**src/rtl/bit_serial_adder.sv**
```systemverilog
// Bit-serial adder: computes a + b + cin one bit per clock, LSB first,
// through a single full-adder cell with a registered carry.
//
// state | meaning
// ------+---------------------------------------------------------------
// IDLE  | waiting for start; operands are captured on the accepting edge
// RUN   | one result bit per edge, WIDTH edges in total
// DONE  | one-cycle done pulse; sum/cout hold the fresh result
module bit_serial_adder #(
    parameter int WIDTH = 8
) (
    input  logic             clk,
    input  logic             rst,
    input  logic             start,
    input  logic [WIDTH-1:0] a,
    input  logic [WIDTH-1:0] b,
    input  logic             cin,
    output logic             busy,
    output logic             done,
    output logic [WIDTH-1:0] sum,
    output logic             cout
);

    localparam int CNT_W = (WIDTH > 1) ? $clog2(WIDTH) : 1;
    localparam logic [CNT_W-1:0] CNT_LAST = CNT_W'(WIDTH - 1);

    typedef enum logic [1:0] {
        IDLE = 2'd0,
        RUN  = 2'd1,
        DONE = 2'd2
    } state_t;

    state_t           state_q, state_d;
    logic [WIDTH-1:0] opa_q, opa_d;
    logic [WIDTH-1:0] opb_q, opb_d;
    logic [WIDTH-1:0] acc_q, acc_d;
    logic             cy_q, cy_d;
    logic [CNT_W-1:0] cnt_q, cnt_d;
    logic [WIDTH-1:0] sum_q, sum_d;
    logic             cout_q, cout_d;

    logic             fa_s;
    logic             fa_c;
    logic [WIDTH-1:0] acc_shift;

    // Shared one-bit full-adder cell fed from the operand LSBs and the carry flop.
    always_comb begin
        fa_s = opa_q[0] ^ opb_q[0] ^ cy_q;
        fa_c = (opa_q[0] & opb_q[0]) | (opa_q[0] & cy_q) | (opb_q[0] & cy_q);
        // New bit enters at the MSB; written with shifts so WIDTH=1 needs no special case.
        acc_shift = (acc_q >> 1) | (WIDTH'(fa_s) << (WIDTH - 1));
    end

    // Next-state and datapath update; every register holds unless its state acts on it.
    always_comb begin
        state_d = state_q;
        opa_d   = opa_q;
        opb_d   = opb_q;
        acc_d   = acc_q;
        cy_d    = cy_q;
        cnt_d   = cnt_q;
        sum_d   = sum_q;
        cout_d  = cout_q;

        case (state_q)
            IDLE: begin
                if (start) begin
                    opa_d   = a;
                    opb_d   = b;
                    cy_d    = cin;
                    cnt_d   = '0;
                    acc_d   = '0;
                    state_d = RUN;
                end
            end
            RUN: begin
                acc_d = acc_shift;
                opa_d = opa_q >> 1;
                opb_d = opb_q >> 1;
                cy_d  = fa_c;
                cnt_d = cnt_q + CNT_W'(1);
                if (cnt_q == CNT_LAST) begin
                    // Output registers only change here, so partial results never show.
                    sum_d   = acc_shift;
                    cout_d  = fa_c;
                    state_d = DONE;
                end
            end
            DONE: begin
                state_d = IDLE;
            end
            default: begin
                state_d = IDLE;
            end
        endcase
    end

    // State and datapath registers, cleared asynchronously.
    always_ff @(posedge clk or posedge rst) begin
        if (rst) begin
            state_q <= IDLE;
            opa_q   <= '0;
            opb_q   <= '0;
            acc_q   <= '0;
            cy_q    <= 1'b0;
            cnt_q   <= '0;
            sum_q   <= '0;
            cout_q  <= 1'b0;
        end else begin
            state_q <= state_d;
            opa_q   <= opa_d;
            opb_q   <= opb_d;
            acc_q   <= acc_d;
            cy_q    <= cy_d;
            cnt_q   <= cnt_d;
            sum_q   <= sum_d;
            cout_q  <= cout_d;
        end
    end

    // Status decoded from registered state only; no path from start.
    always_comb begin
        busy = (state_q == RUN);
        done = (state_q == DONE);
        sum  = sum_q;
        cout = cout_q;
    end

endmodule

```
**config.mk**
```make
export PLATFORM = ihp-sg13g2
export DESIGN_NAME = bit_serial_adder
export DESIGN_NICKNAME = d
export VERILOG_FILES = /design/src/rtl/bit_serial_adder.sv
export SDC_FILE = /design/constraint.sdc
export NUM_CORES = 1
export LEC_CHECK = 0
export ABC_AREA = 1
export BUFFER_PORTS_ARGS = -buffer_cell sg13g2_buf_2
export CAP_MARGIN = 5
export CORE_UTILIZATION = 60
export CTS_BUF_LIST = sg13g2_buf_8
export CTS_CLUSTER_SIZE = 4
export DETAILED_ROUTE_END_ITERATION = 10
export PLACE_DENSITY = 0.87
export SETUP_SLACK_MARGIN = 0.15
export SLEW_MARGIN = 40
export SYNTH_ARGS = -nofsm -noshare
export SYNTH_HDL_FRONTEND = slang
export SYNTH_SLANG_ARGS = --single-unit
```
**constraint.sdc**
```tcl
create_clock -name clk -period 2.9 [get_ports clk]
set_input_delay 0.145 -clock clk [delete_from_list [all_inputs] [get_ports clk]]
set_output_delay 0.145 -clock clk [all_outputs]
set_load 0.05 [all_outputs]
```
Yosys cells after proc, flatten, opt, wreduce, memory -nomap -nowiden. Index checks and enable logic that the tools add are counted.

Register bits: 39. Input port bits: 20. Output and inout bits: 11. Word-level logic and storage cells: 40.

$add $sub $neg: 1. Equality and inequality tests: 5. Mux-type cells: 13. Bitwise gates (word level): 8. Reductions and logical operators: 5.

Operators by type and width (number): case mux 8 bit (2 select lines) (3); two-way mux 8 bit (3); bitwise OR 7 x 8 -> 8 bit (1); case mux 3 bit (2 select lines) (1); AND reduction 2 bit (3); two-way mux 2 bit (2); case mux 2 bit (2 select lines) (1); adder 3 x 1 -> 3 bit (second input constant) (1); bitwise AND 1 bit (3); equality test 3 bit (second input constant) (1); two-way mux 3 bit (1); equality test 2 x 1 -> 1 bit (second input constant) (1); equality test 2 bit (second input constant) (1); logical NOT 2 bit (1); != test 2 x 1 -> 1 bit (second input constant) (1); != test 2 bit (second input constant) (1); bitwise OR 1 bit (2); case mux 1 bit (2 select lines) (1); nonzero test 2 bit (1); XOR 1 bit (2); two-way mux 1 bit (1).

Depth between registers and ports, before layout. Gate-level depths: netlist of run 1.

Depth after elaboration: 4. Gate-level depth with buffers: 8. Mapped depth without buffers: 6.

Worst setup path after synthesis of run 1. No wires, ideal clock.

Path type: register -> register. From: reg state_q[0]. To: reg opb_q[0]. Setup time: 0.123 ns. Arrival time: 0.797 ns. Required time: 2.777 ns. Path slack: 1.980 ns. Stages on the path, launching flop included: 7. Path buffers: 2. Period minus slack after synthesis: 0.920 ns. Cell sequence: dfrbpq_1 -> nand2_2 -> buf_4 -> inv_1 -> buf_2 -> nand2_1 -> a21oi_1.

Cells in the longest elaborated chain, start to end: 3. Elaborated cells between the ends (all ways): 6. Those cells by class: eq/ne: 2; mux: 1; reduce/logical: 3.

RTL lines: start, declared (line 33) `state_t state_q, state_d;`; start signal, assigned (line 110) `state_q <= state_d;`; equality test 2 x 1 -> 1 bit (*); via busy (line 18) `output logic busy,`; nonzero test 2 bit (no line); AND reduction 2 bit (no line); end signal, assigned (line 112) `opb_q <= opb_d;`; end, declared (line 35) `logic [WIDTH-1:0] opb_q, opb_d;`.

Mark *: on every way through the listed nets, which the timed path passes. The rest lies on a longest branch. A chain may end at the register's enable or synchronous reset.

Worst setup path after layout of run 1.
From: reg state_q[0]. To: out busy.

Cells in the longest elaborated chain, start to end: 1.

RTL lines: equality test 2 x 1 -> 1 bit (line 123) `busy = (state_q == RUN);`; end, declared (line 18).

No other way between the ends.

==> key figures, run 1 <==
GRT
  • Congestion Overflow GR: 0
  • Global-route wire length before repair: 8.81 mm
  • GR Util All Layers: 7.28%
  • Initial antenna violation count: 0
  • Largest net degree at the start of global routing: 9
  • Vias in the first global route: 1,444

Synth
  • Post-synth cell types: 15
  • Synth Instances: 189
  • Syn. warnings: 1
  • Seq/Total Area, Yosys: 60.7%
  • Top-count cell post-synth: nand2_1
  • XOR/XNOR Fraction of Synth Area: 0%
  • Simple-Gate Fraction of Synth Area: 16.7%
  • Largest family of logic cells by synthesized area: simple AND/OR/NAND/NOR gates
  • Area leader, netlist: dfrbpq_1
  • Top FF cell, synth: dfrbpq_1
  • Synth Cell Area: 3070 µm²
  • Mux cell area share after synthesis: 0%
  • Mapped Avg Cell Area: approximately 16 µm²
  • Mapped Nets: 209
  • Synth area leaders: dfrbpq_1 (61%), nand2_1 (9.5%), a21oi_1 (8.9%)
  • Post-synth top cells: nand2_1 (40), dfrbpq_1 (38), a21oi_1 (30)
  • Yosys reg bits: 38
  • Post-synthesis compound-gate area fraction: 15.7%
  • Yosys top cell area share: 60.7%

Critical path
  • Critical Path RT: 2760 ps
  • Reg2Reg Depth: 6
  • Worst Setup End Kind: primary output
  • Crit Path Max Fanout: 8
  • Crit Path Category: flip-flop to primary output
  • Crit path DAT: 1160 ps
  • Crit start category: flip-flop

CTS
  • CTS Hold Buffers Added: 0
  • Clock tree from TritonCTS: built
  • Clk buf depth: 2
  • Sink Count: 38
  • Clk Latency, worst-skew pair: 170 ps
  • # Post-CTS Setup Buffers: 0
  • H-tree lvl count: 3
  • Inserted Clock Buffers: 9
  • Root Driver: buf_8
  • Cts repair resizes: 0
  • Worst-path clk slew: 30 ps

Layout
  • Finished Cell Area: 3610 µm²
  • Final Non-Filler Cells: 239
  • # fillers: 230
  • # diodes: 0
  • P&R area growth vs syn: 17.8%
  • FF+latch area: 1860 µm²
  • Share of layout cells above drive strength 1: 18.0%
  • Multi-input logic area: 994 µm²
  • Post-layout net count: 259
  • Layout Utilization: 74.7%

STA
  • Period utilisation layout: 45.0%
  • Slew @ Worst Pin: 237 ps
  • Final hold violations: 0
  • Tmin final: between 1000 and 1500 ps
  • Worst clock skew: 2.52 ps
  • Slew headroom: 90.5%
  • # setup viols final: 0
  • Max-fanout violation count: 0
  • Slew Limit Fails: 0
  • Setup TNS: 0 ps
  • RSZ-0062 raised after global routing: no
  • Fmax: 0.766 GHz

Route
  • Initial detailed-routing violation count: 102
  • Drt wl/cell: around 23 µm
  • DRC errors left: 0
  • Metal4 WL post-DR: 138 µm
  • Wl on Metal2: 3.13 mm
  • WL Metal3: 2.15 mm
  • Avg Vias per Cell: between 5 and 6
  • Via count: 1,388
  • Routed Antenna Nets: 0
  • Detailed-router iteration count before antenna repair: 4
  • WL final: 5.42 mm

Job
  • Max Cap Violations: 0

Die
  • Ports: 31
  • Initial Util: 63.4%
  • Die Y: around 110 µm
  • Core area: 4830 µm²
  • Rows: 18
  • Die ar.: roughly 11,000 µm²
  • Tap Cells: 0
  • Die W: roughly 110 µm

Placement
  • Dpl hpwl: roughly 4.1 mm
  • Placed Cells incl. Taps: 228
  • Buffers added on ports: 30
  • Placed inst area: around 3400 µm²
  • RD Place Congestion: 0.510

Power
  • PwrDens: 578 nW/µm²
  • Design Power: approximately 0.0021 W
  • Leakage: roughly 97 nW
  • VDD IR max: 5.11 mV

Status
  • Status: completed

Min path
  • Type of the most critical hold path: input pin to flip-flop
  • Hold Path Cell Cnt: 3
## cells in the final DEF (no fill, tap or decap), types with 7 or more instances in the layout
master / instances
o21ai_1: 22
buf_1: 19
buf_8: 9
nor2_1: 18
a21oi_1: 30
buf_2: 30
nand3_1: 7
inv_1: 21
dfrbpq_1: 38
nand2_1: 40
## area by class of cell
cell class              count  area share, %
repair buffers             49           11.4
inverters                  21           3.37
multi-input cells         120           27.5
clock inverters             2          0.302
flip-flops and latches     38           51.6
clock buffers               9           5.88
## metal layers
layer	vias to the layer above	global-route usage, %	part of all wire, %
Metal1	743	-	-
Metal2	629	19.6	58
Metal3	16	10.2	40
Metal4	0	0.521	2.5
Metal5	-	0	0
## metrics by stage
step           hold WS (ps)  worst slack (ps)
5_1_grt                 165              1500
6_report                158              1600
4_1_cts                 155              1600
3_3_place_gp            278              1760
2_1_floorplan           248              1890
3_5_place_dp            280              1690
## flip-flops by register name, summed over array words and instances (netlist names)
signal   cells
acc_q        7
opa_q        8
cy_q         1
cnt_q        3
state_q      2
opb_q        8
cout         1
sum          8
## worst paths after layout
path,startpoint,to,slack [ps]
max reg2reg,state_q[0],opb_q[3],1690
max,state_q[0],busy,1600
max in group asynchronous,rst,opa_q[3],1860
min in group asynchronous,rst,acc_q[1],250
min,b[7],opb_q[7],160
min reg2reg,sum[4],sum[4],290
## report_power, final
group / internal [W] / total, W / switching (W)
Sequential: 0.00105 / 0.00114 / 0.0000846
Combinational: 0.000190 / 0.000592 / 0.000402
Clock: 0.000229 / 0.000359 / 0.000130
## kinds of logic (layout without fill, tap and decap cells)
group,count (synthesis),in the layout
buf+inv,31,81
compound gates,53,53
flops,38,38
simple gates,67,67
## worst max-delay path: stages (launching register included)
cell	delay, ps
dfrbpq_1	220
nand2_2	90
inv_1	130
buf_1	170
buf_1	190
buf_2	190
Note: power is estimated with default switching activity, not from simulation.
==> inputs of run 2 (changes only) <==
--- a/config.mk
+++ b/config.mk
@@ -8,11 +8,11 @@
 export ABC_AREA = 1
 export BUFFER_PORTS_ARGS = -buffer_cell sg13g2_buf_2
 export CAP_MARGIN = 5
-export CORE_UTILIZATION = 60
+export CORE_UTILIZATION = 51
 export CTS_BUF_LIST = sg13g2_buf_8
 export CTS_CLUSTER_SIZE = 4
 export DETAILED_ROUTE_END_ITERATION = 10
-export PLACE_DENSITY = 0.87
+export PLACE_DENSITY = 0.79
 export SETUP_SLACK_MARGIN = 0.15
 export SLEW_MARGIN = 40
 export SYNTH_ARGS = -nofsm -noshare
==> constraint.sdc (replaced) <==
create_clock -name clk -period 1.2 [get_ports clk]
set_input_delay 0.06 -clock clk [delete_from_list [all_inputs] [get_ports clk]]
set_output_delay 0.06 -clock clk [all_outputs]
set_load 0.05 [all_outputs]
==> run 2 against run 1 <==
- die area up 12%
- largest cell class unchanged
- wire length decreased by 5.8%
- final area up 1.0%
- sequential share of layout area fell by 0.51 points
- sequential power grew 140%
- setup slack worse by 1400 ps
- highest routed layer unchanged
==> key figures, run 2 (synthesis gave the netlist of run 1 again) <==
Status
  • Status: completed (unchanged)

STA
  • Slew @ Worst Pin: 229 ps (was 237 ps)
  • RSZ-0062 raised after global routing: yes (was no)
  • Slew Limit Fails: 0 (unchanged)
  • Worst clock skew: 1.95 ps (was 2.52 ps)
  • Slew headroom: 90.9% (was 90.5%)
  • Final hold violations: 0 (unchanged)
  • Fmax: 1.03 GHz
  • # setup viols final: 0 (unchanged)
  • Hold_ws: 63.8 ps (was 158 ps)
  • Period utilisation layout: about four fifths
  • Tmin final: 970 ps
  • Setup TNS: 0 ps (unchanged)
  • Max-fanout violation count: 0 (unchanged)

GRT
  • GR Util All Layers: 6.33% (was 7.28%)
  • Congestion Overflow GR: 0 (unchanged)
  • Vias in the first global route: 1,471 (was 1,444)
  • Largest net degree at the start of global routing: 9 (unchanged)
  • Initial antenna violation count: 0 (unchanged)
  • Global-route wire length before repair: 8.68 mm (was 8.81 mm)

Die
  • Core area: 5840 µm² (was 4830 µm²)
  • Initial Util: 52.5% (was 63.4%)
  • Die ar.: 12,700 µm² (was 11,300 µm²)
  • Ports: 31 (unchanged)
  • Die Y: 113 µm (was 106 µm)
  • Tap Cells: 0 (unchanged)
  • Rows: 20 (was 18)
  • Die W: 113 µm (was 106 µm)

Layout
  • Commonest non-fill, non-tap cell in the layout: nand2_1 (unchanged)
  • # fillers: 325 (was 230)
  • Most frequent cells in the layout: nand2_1 (40), dfrbpq_1 (38), buf_2 (32), a21oi_1 (30), o21ai_1 (22) (was nand2_1 (40), dfrbpq_1 (38), a21oi_1 (30), buf_2 (30), o21ai_1 (22))
  • # diodes: 0 (unchanged)
  • Post-layout net count: 260 (was 259)
  • P&R area growth vs syn: 18.9% (was 17.8%)
  • FF+latch area: 1860 µm² (unchanged)
  • Multi-input logic area: 994 µm² (unchanged)
  • Share of layout cells above drive strength 1: 20.0% (was 18.0%)

Job
  • Max Cap Violations: 0 (unchanged)

Critical path
  • Crit path DAT: 910 ps (was 1160 ps)
  • Critical Path RT: 1140 ps (was 2760 ps)
  • Crit Path Category: flip-flop to primary output (unchanged)
  • Crit Path Max Fanout: 6 (was 8)
  • Worst Setup End Kind: primary output (unchanged)
  • Crit start category: flip-flop (unchanged)

CTS
  • Sink Count: 38 (unchanged)
  • H-tree lvl count: 3 (unchanged)
  • Clk Latency, worst-skew pair: 170 ps (about the same)
  • # Post-CTS Setup Buffers: 0 (unchanged)
  • Inserted Clock Buffers: 9 (unchanged)
  • Worst-path clk slew: 30 ps (about the same)
  • Clock tree from TritonCTS: built (unchanged)
  • CTS Hold Buffers Added: 0 (unchanged)
  • Root Driver: buf_8 (unchanged)
  • Clk buf depth: 2 (unchanged)

Min path
  • Type of the most critical hold path: input pin to flip-flop (unchanged)

Placement
  • RD Place Congestion: 0.503 (was 0.510)
  • Dpl hpwl: 3.97 mm (was 4.13 mm)
  • Buffers added on ports: 30 (unchanged)

Route
  • Via count: 1,359 (was 1,388)
  • Avg Vias per Cell: 5.66 (was 5.81)
  • Drt wl/cell: 21.3 µm (was 22.7 µm)
  • Routed Antenna Nets: 0 (unchanged)
  • WL final: 5.10 mm (was 5.42 mm)
  • DRC errors left: 0 (unchanged)
  • Detailed-router iteration count before antenna repair: 4 (unchanged)
  • Initial detailed-routing violation count: 89 (was 102)

Power
  • VDD IR max: 7.64 mV (was 5.11 mV)
  • PwrDens: 1380 nW/µm² (was 578 nW/µm²)
  • Leakage: 155 nW (was 96.8 nW)
run 2: final timing paths:
| check | cells past startpoint | startpoint | slack (ps) | endpoint |
|---|---|---|---|---|
| worst max-delay path | 4 | state_q[0] | 230 | busy |
| worst min-delay path | 3 | a[7] | 60 | opa_q[7] |
| worst max register to register | 6 | state_q[0] | 270 | cy_q |
| worst min register to register | 2 | acc_q[1] | 280 | acc_q[1] |
| max in group asynchronous | 4 | rst | 670 | opa_q[7] |
| min in group asynchronous | 2 | rst | 140 | sum[4] |
run 2: per-stage QoR:
step | setup slack [ps] | cell area (µm²) | power, W | instances | utilization [%]
floorplan | 271 | 3070 | 0.00374 | 189 | -
global placement | 289 | 3410 | 0.00408 | 229 | 58.4
detailed placement | 248 | 3410 | 0.00415 | 229 | 58.4
CTS | 158 | 3640 | 0.00504 | 240 | 62.4
global route | 148 | 3650 | 0.00533 | 240 | 62.4
finish | 230 | 3650 | 0.00502 | 240 | 62.4
run 2: what timing repair did:
action / CTS / global route
cloned: 0 / 0
setup endpoints to repair: 1 / 2
resized for setup: 1 / 2
hold endpoints to repair: 0 / 0
run 2: critical path: stages (launching register included):
cell and delay, ps:
dfrbpq_1 220, nand2_2 120, inv_2 90, buf_1 150, buf_4 160
run 2: power breakdown:
part	internal (W)	total (W)	switching, W
Combinational	0.000480	0.00140	0.000921
Sequential	0.00254	0.00274	0.000203
Clock	0.000554	0.000878	0.000323
run 2: cell type report:
class                      instances  area share [%]
clock buffer                       9            5.82
clock inverter                     2           0.299
inverter                          21            3.38
multi-input combinational        120            27.3
sequential                        38            51.0
timing repair buffer              50            12.2
run 2: layer usage:
metal | routed length (µm) | GRT usage (%)
Metal3 | 2210 | 9.77
Metal2 | 2800 | 16.3
Metal5 | 0 | 0
Metal4 | 97 | 0.0764
==> inputs of run 3 (changes only) <==
--- a/config.mk
+++ b/config.mk
@@ -8,11 +8,11 @@
 export ABC_AREA = 1
 export BUFFER_PORTS_ARGS = -buffer_cell sg13g2_buf_2
 export CAP_MARGIN = 5
-export CORE_UTILIZATION = 51
+export CORE_UTILIZATION = 56
 export CTS_BUF_LIST = sg13g2_buf_8
 export CTS_CLUSTER_SIZE = 4
 export DETAILED_ROUTE_END_ITERATION = 10
-export PLACE_DENSITY = 0.79
+export PLACE_DENSITY = 0.82
 export SETUP_SLACK_MARGIN = 0.15
 export SLEW_MARGIN = 40
 export SYNTH_ARGS = -nofsm -noshare
==> constraint.sdc (replaced) <==
create_clock -name clk -period 0.94 [get_ports clk]
set_input_delay 0.047 -clock clk [delete_from_list [all_inputs] [get_ports clk]]
set_output_delay 0.047 -clock clk [all_outputs]
set_load 0.05 [all_outputs]
==> run 3 against run 2 <==
- worst hold slack got worse by 12 ps
- clock-buffer cell count unchanged
- flip-flop and latch count unchanged
- register-to-register slack got worse by 170 ps
- core utilization increased by 15 points
- setup slack got worse by 130 ps
- critical path depth increased by 3
- non-clock buffer count increased by 15
- clock power increased by 32%
- first-iteration DRC count decreased by 15%
- critical path type is now flip-flop to flip-flop
- critical endpoint is now cnt_q[2]
- largest cell class unchanged
==> key figures, run 3 (synthesis gave the netlist of run 1 again) <==
GRT
  • Initial antenna violation count: 0 (unchanged)
  • Congestion Overflow GR: 0 (unchanged)
  • GR Util All Layers: 6.77% (was 6.33%)
  • Largest net degree at the start of global routing: 9 (unchanged)
  • Global-route wire length before repair: 9.04 mm (was 8.68 mm)
  • Vias in the first global route: 1,561 (was 1,471)

Power
  • Seq pwr share: 49.8% (was 54.6%)
  • Comb pwr share: 33.9% (was 27.9%)
  • Pint: 0.00501 W (was 0.00357 W)
  • Design Power: 0.00711 W (was 0.00502 W)
  • VDD IR max: 12.3 mV (was 7.64 mV)
  • PwrDens: 1740 nW/µm² (was 1380 nW/µm²)
  • Leakage: 107 nW (was 155 nW)
  • Clk pwr share: 16.4% (was 17.5%)
  • Sw frac: 29.6% (was 28.8%)
  • Sw power: 0.00210 W (was 0.00145 W)

CTS
  • Sink Count: 38 (unchanged)
  • Root Driver: buf_8 (unchanged)
  • H-tree lvl count: 3 (unchanged)
  • Inserted Clock Buffers: 9 (unchanged)
  • Clock tree from TritonCTS: built (unchanged)
  • CTS Hold Buffers Added: 0 (unchanged)
  • Clk buf depth: 2 (unchanged)
  • Clk Latency, worst-skew pair: 170 ps (about the same)
  • Worst-path clk slew: 30 ps (about the same)

STA
  • Hold_ws: 52.1 ps (was 63.8 ps)
  • RSZ-0062 raised after global routing: yes (unchanged)
  • Period utilisation layout: 88.9%
  • Slew @ Worst Pin: 233 ps (was 229 ps)
  • Worst clock skew: 3.87 ps (was 1.95 ps)
  • Max-fanout violation count: 0 (unchanged)
  • Setup ws final: 104 ps (was 230 ps)
  • Final hold violations: 0 (unchanged)
  • Fmax: 1.20 GHz
  • Tmin final: 836 ps
  • Setup TNS: 0 ps (unchanged)
  • Slew headroom: 90.7% (was 90.9%)
  • Slew Limit Fails: 0 (unchanged)
  • # setup viols final: 0 (unchanged)

Layout
  • Post-layout net count: 275 (was 260)
  • Commonest non-fill, non-tap cell in the layout: buf_2 (was nand2_1)
  • FF+latch area: 1870 µm² (was 1860 µm²)
  • # fillers: 220 (was 325)
  • Share of layout cells above drive strength 1: 36.2% (was 20.0%)
  • P&R area growth vs syn: 32.9% (was 18.9%)
  • Multi-input logic area: 1100 µm² (was 994 µm²)
  • Most frequent cells in the layout: buf_2 (37), dfrbpq_1 (35), nand2_1 (28), inv_1 (23), o21ai_1 (22) (was nand2_1 (40), dfrbpq_1 (38), buf_2 (32), a21oi_1 (30), o21ai_1 (22))
  • # diodes: 0 (unchanged)

Min path
  • Type of the most critical hold path: input pin to flip-flop (unchanged)
  • Min-delay src: a[7] (unchanged)

Die
  • Ports: 31 (unchanged)
  • Die ar.: 11,900 µm² (was 12,700 µm²)
  • Core area: 5270 µm² (was 5840 µm²)
  • Tap Cells: 0 (unchanged)
  • Die W: 109 µm (was 113 µm)
  • Rows: 19 (was 20)
  • Die Y: 109 µm (was 113 µm)
  • Initial Util: 58.1% (was 52.5%)

Route
  • WL final: 5.59 mm (was 5.10 mm)
  • Via count: 1,432 (was 1,359)
  • Avg Vias per Cell: 5.51 (was 5.66)
  • Drt wl/cell: 21.5 µm (was 21.3 µm)
  • Detailed-router iteration count before antenna repair: 4 (unchanged)
  • DRC errors left: 0 (unchanged)
  • Initial detailed-routing violation count: 76 (was 89)
  • Routed Antenna Nets: 0 (unchanged)

Critical path
  • Crit start category: flip-flop (unchanged)
  • Reg2reg start: state_q[1] (was state_q[0])
  • Crit Path Category: flip-flop to flip-flop (was flip-flop to primary output)
  • Worst setup path startpoint: state_q[1] (was state_q[0])
  • Critical Path RT: 980 ps (was 1140 ps)
  • Crit Path Max Fanout: 5 (was 6)
  • Crit path DAT: 880 ps (was 910 ps)
  • Worst Setup End Kind: flip-flop (was primary output)

Status
  • Status: completed (unchanged)

Placement
  • RD Place Congestion: 0.487 (was 0.503)
  • Buffers added on ports: 30 (unchanged)
  • Dpl hpwl: 4.01 mm (was 3.97 mm)
  • Place WS: 72.2 ps (was 248 ps)

Job
  • Max Cap Violations: 0 (unchanged)
[run 3: changes by cell type in the layout (fill, tap and decap cells not counted), sizes merged]
cell and change:
buf +15, inv +5
[run 3: timing repair]
action	4_1_cts	5_1_grt
gates resized for setup	38	23
setup buffers	7	2
pin swaps	8	9
endpoints found under the setup margin	36	38
[run 3: power by group through the flow]
stage | Clock, W | Combinational, W | Sequential (W)
3_3_place_gp | 0 | 0.00177 | 0.00349
4_1_cts | 0.00118 | 0.00216 | 0.00351
3_5_place_dp | 0 | 0.00182 | 0.00352
5_1_grt | 0.00124 | 0.00266 | 0.00358
2_1_floorplan | 0 | 0.00112 | 0.00370
6_report | 0.00116 | 0.00241 | 0.00354
[run 3: cell type report]
type	count	share of cell area (%)
clock buffers	9	5.21
clock inverters	7	0.935
inverters	21	3.29
flip-flops and latches	38	45.8
multi-input cells	120	26.9
repair buffers	65	17.8
[run 3: metrics by stage]
| step | area [µm²] | utilization [%] | instances |
|---|---|---|---|
| after floorplan | 3090 | - | 189 |
| final | 4080 | 77.3 | 260 |
| after global placement | 3450 | 65.5 | 235 |
| after global routing | 4080 | 77.3 | 260 |
| after detailed placement | 3450 | 65.5 | 235 |
| after CTS | 3930 | 74.5 | 258 |
[run 3: path summary, 6_finish.rpt]
kind / to / slack [ps] / cells after the start
max reg2reg: cnt_q[2] / 100 / 7
max in group asynchronous: opb_q[2] / 510 / 3
min: opa_q[7] / 50 / 3
max: cnt_q[2] / 100 / 7
min reg2reg: sum[4] / 280 / 2
min in group asynchronous: acc_q[7] / 230 / 3
[run 3: layer usage]
metal   track usage, %  wire [µm]  up-vias
Metal5               0          0        -
Metal4               0         24        0
Metal3            10.3       2300       12
Metal2            17.8       3260      640
Metal1               -          -      780
[run 3: critical path, cell delays in order (launching register included)]
cell	delay, ps
dfrbpq_2	190
inv_4	30
nand2_2	80
buf_4	100
inv_4	30
buf_4	100
o21ai_1	80
a22oi_1	80
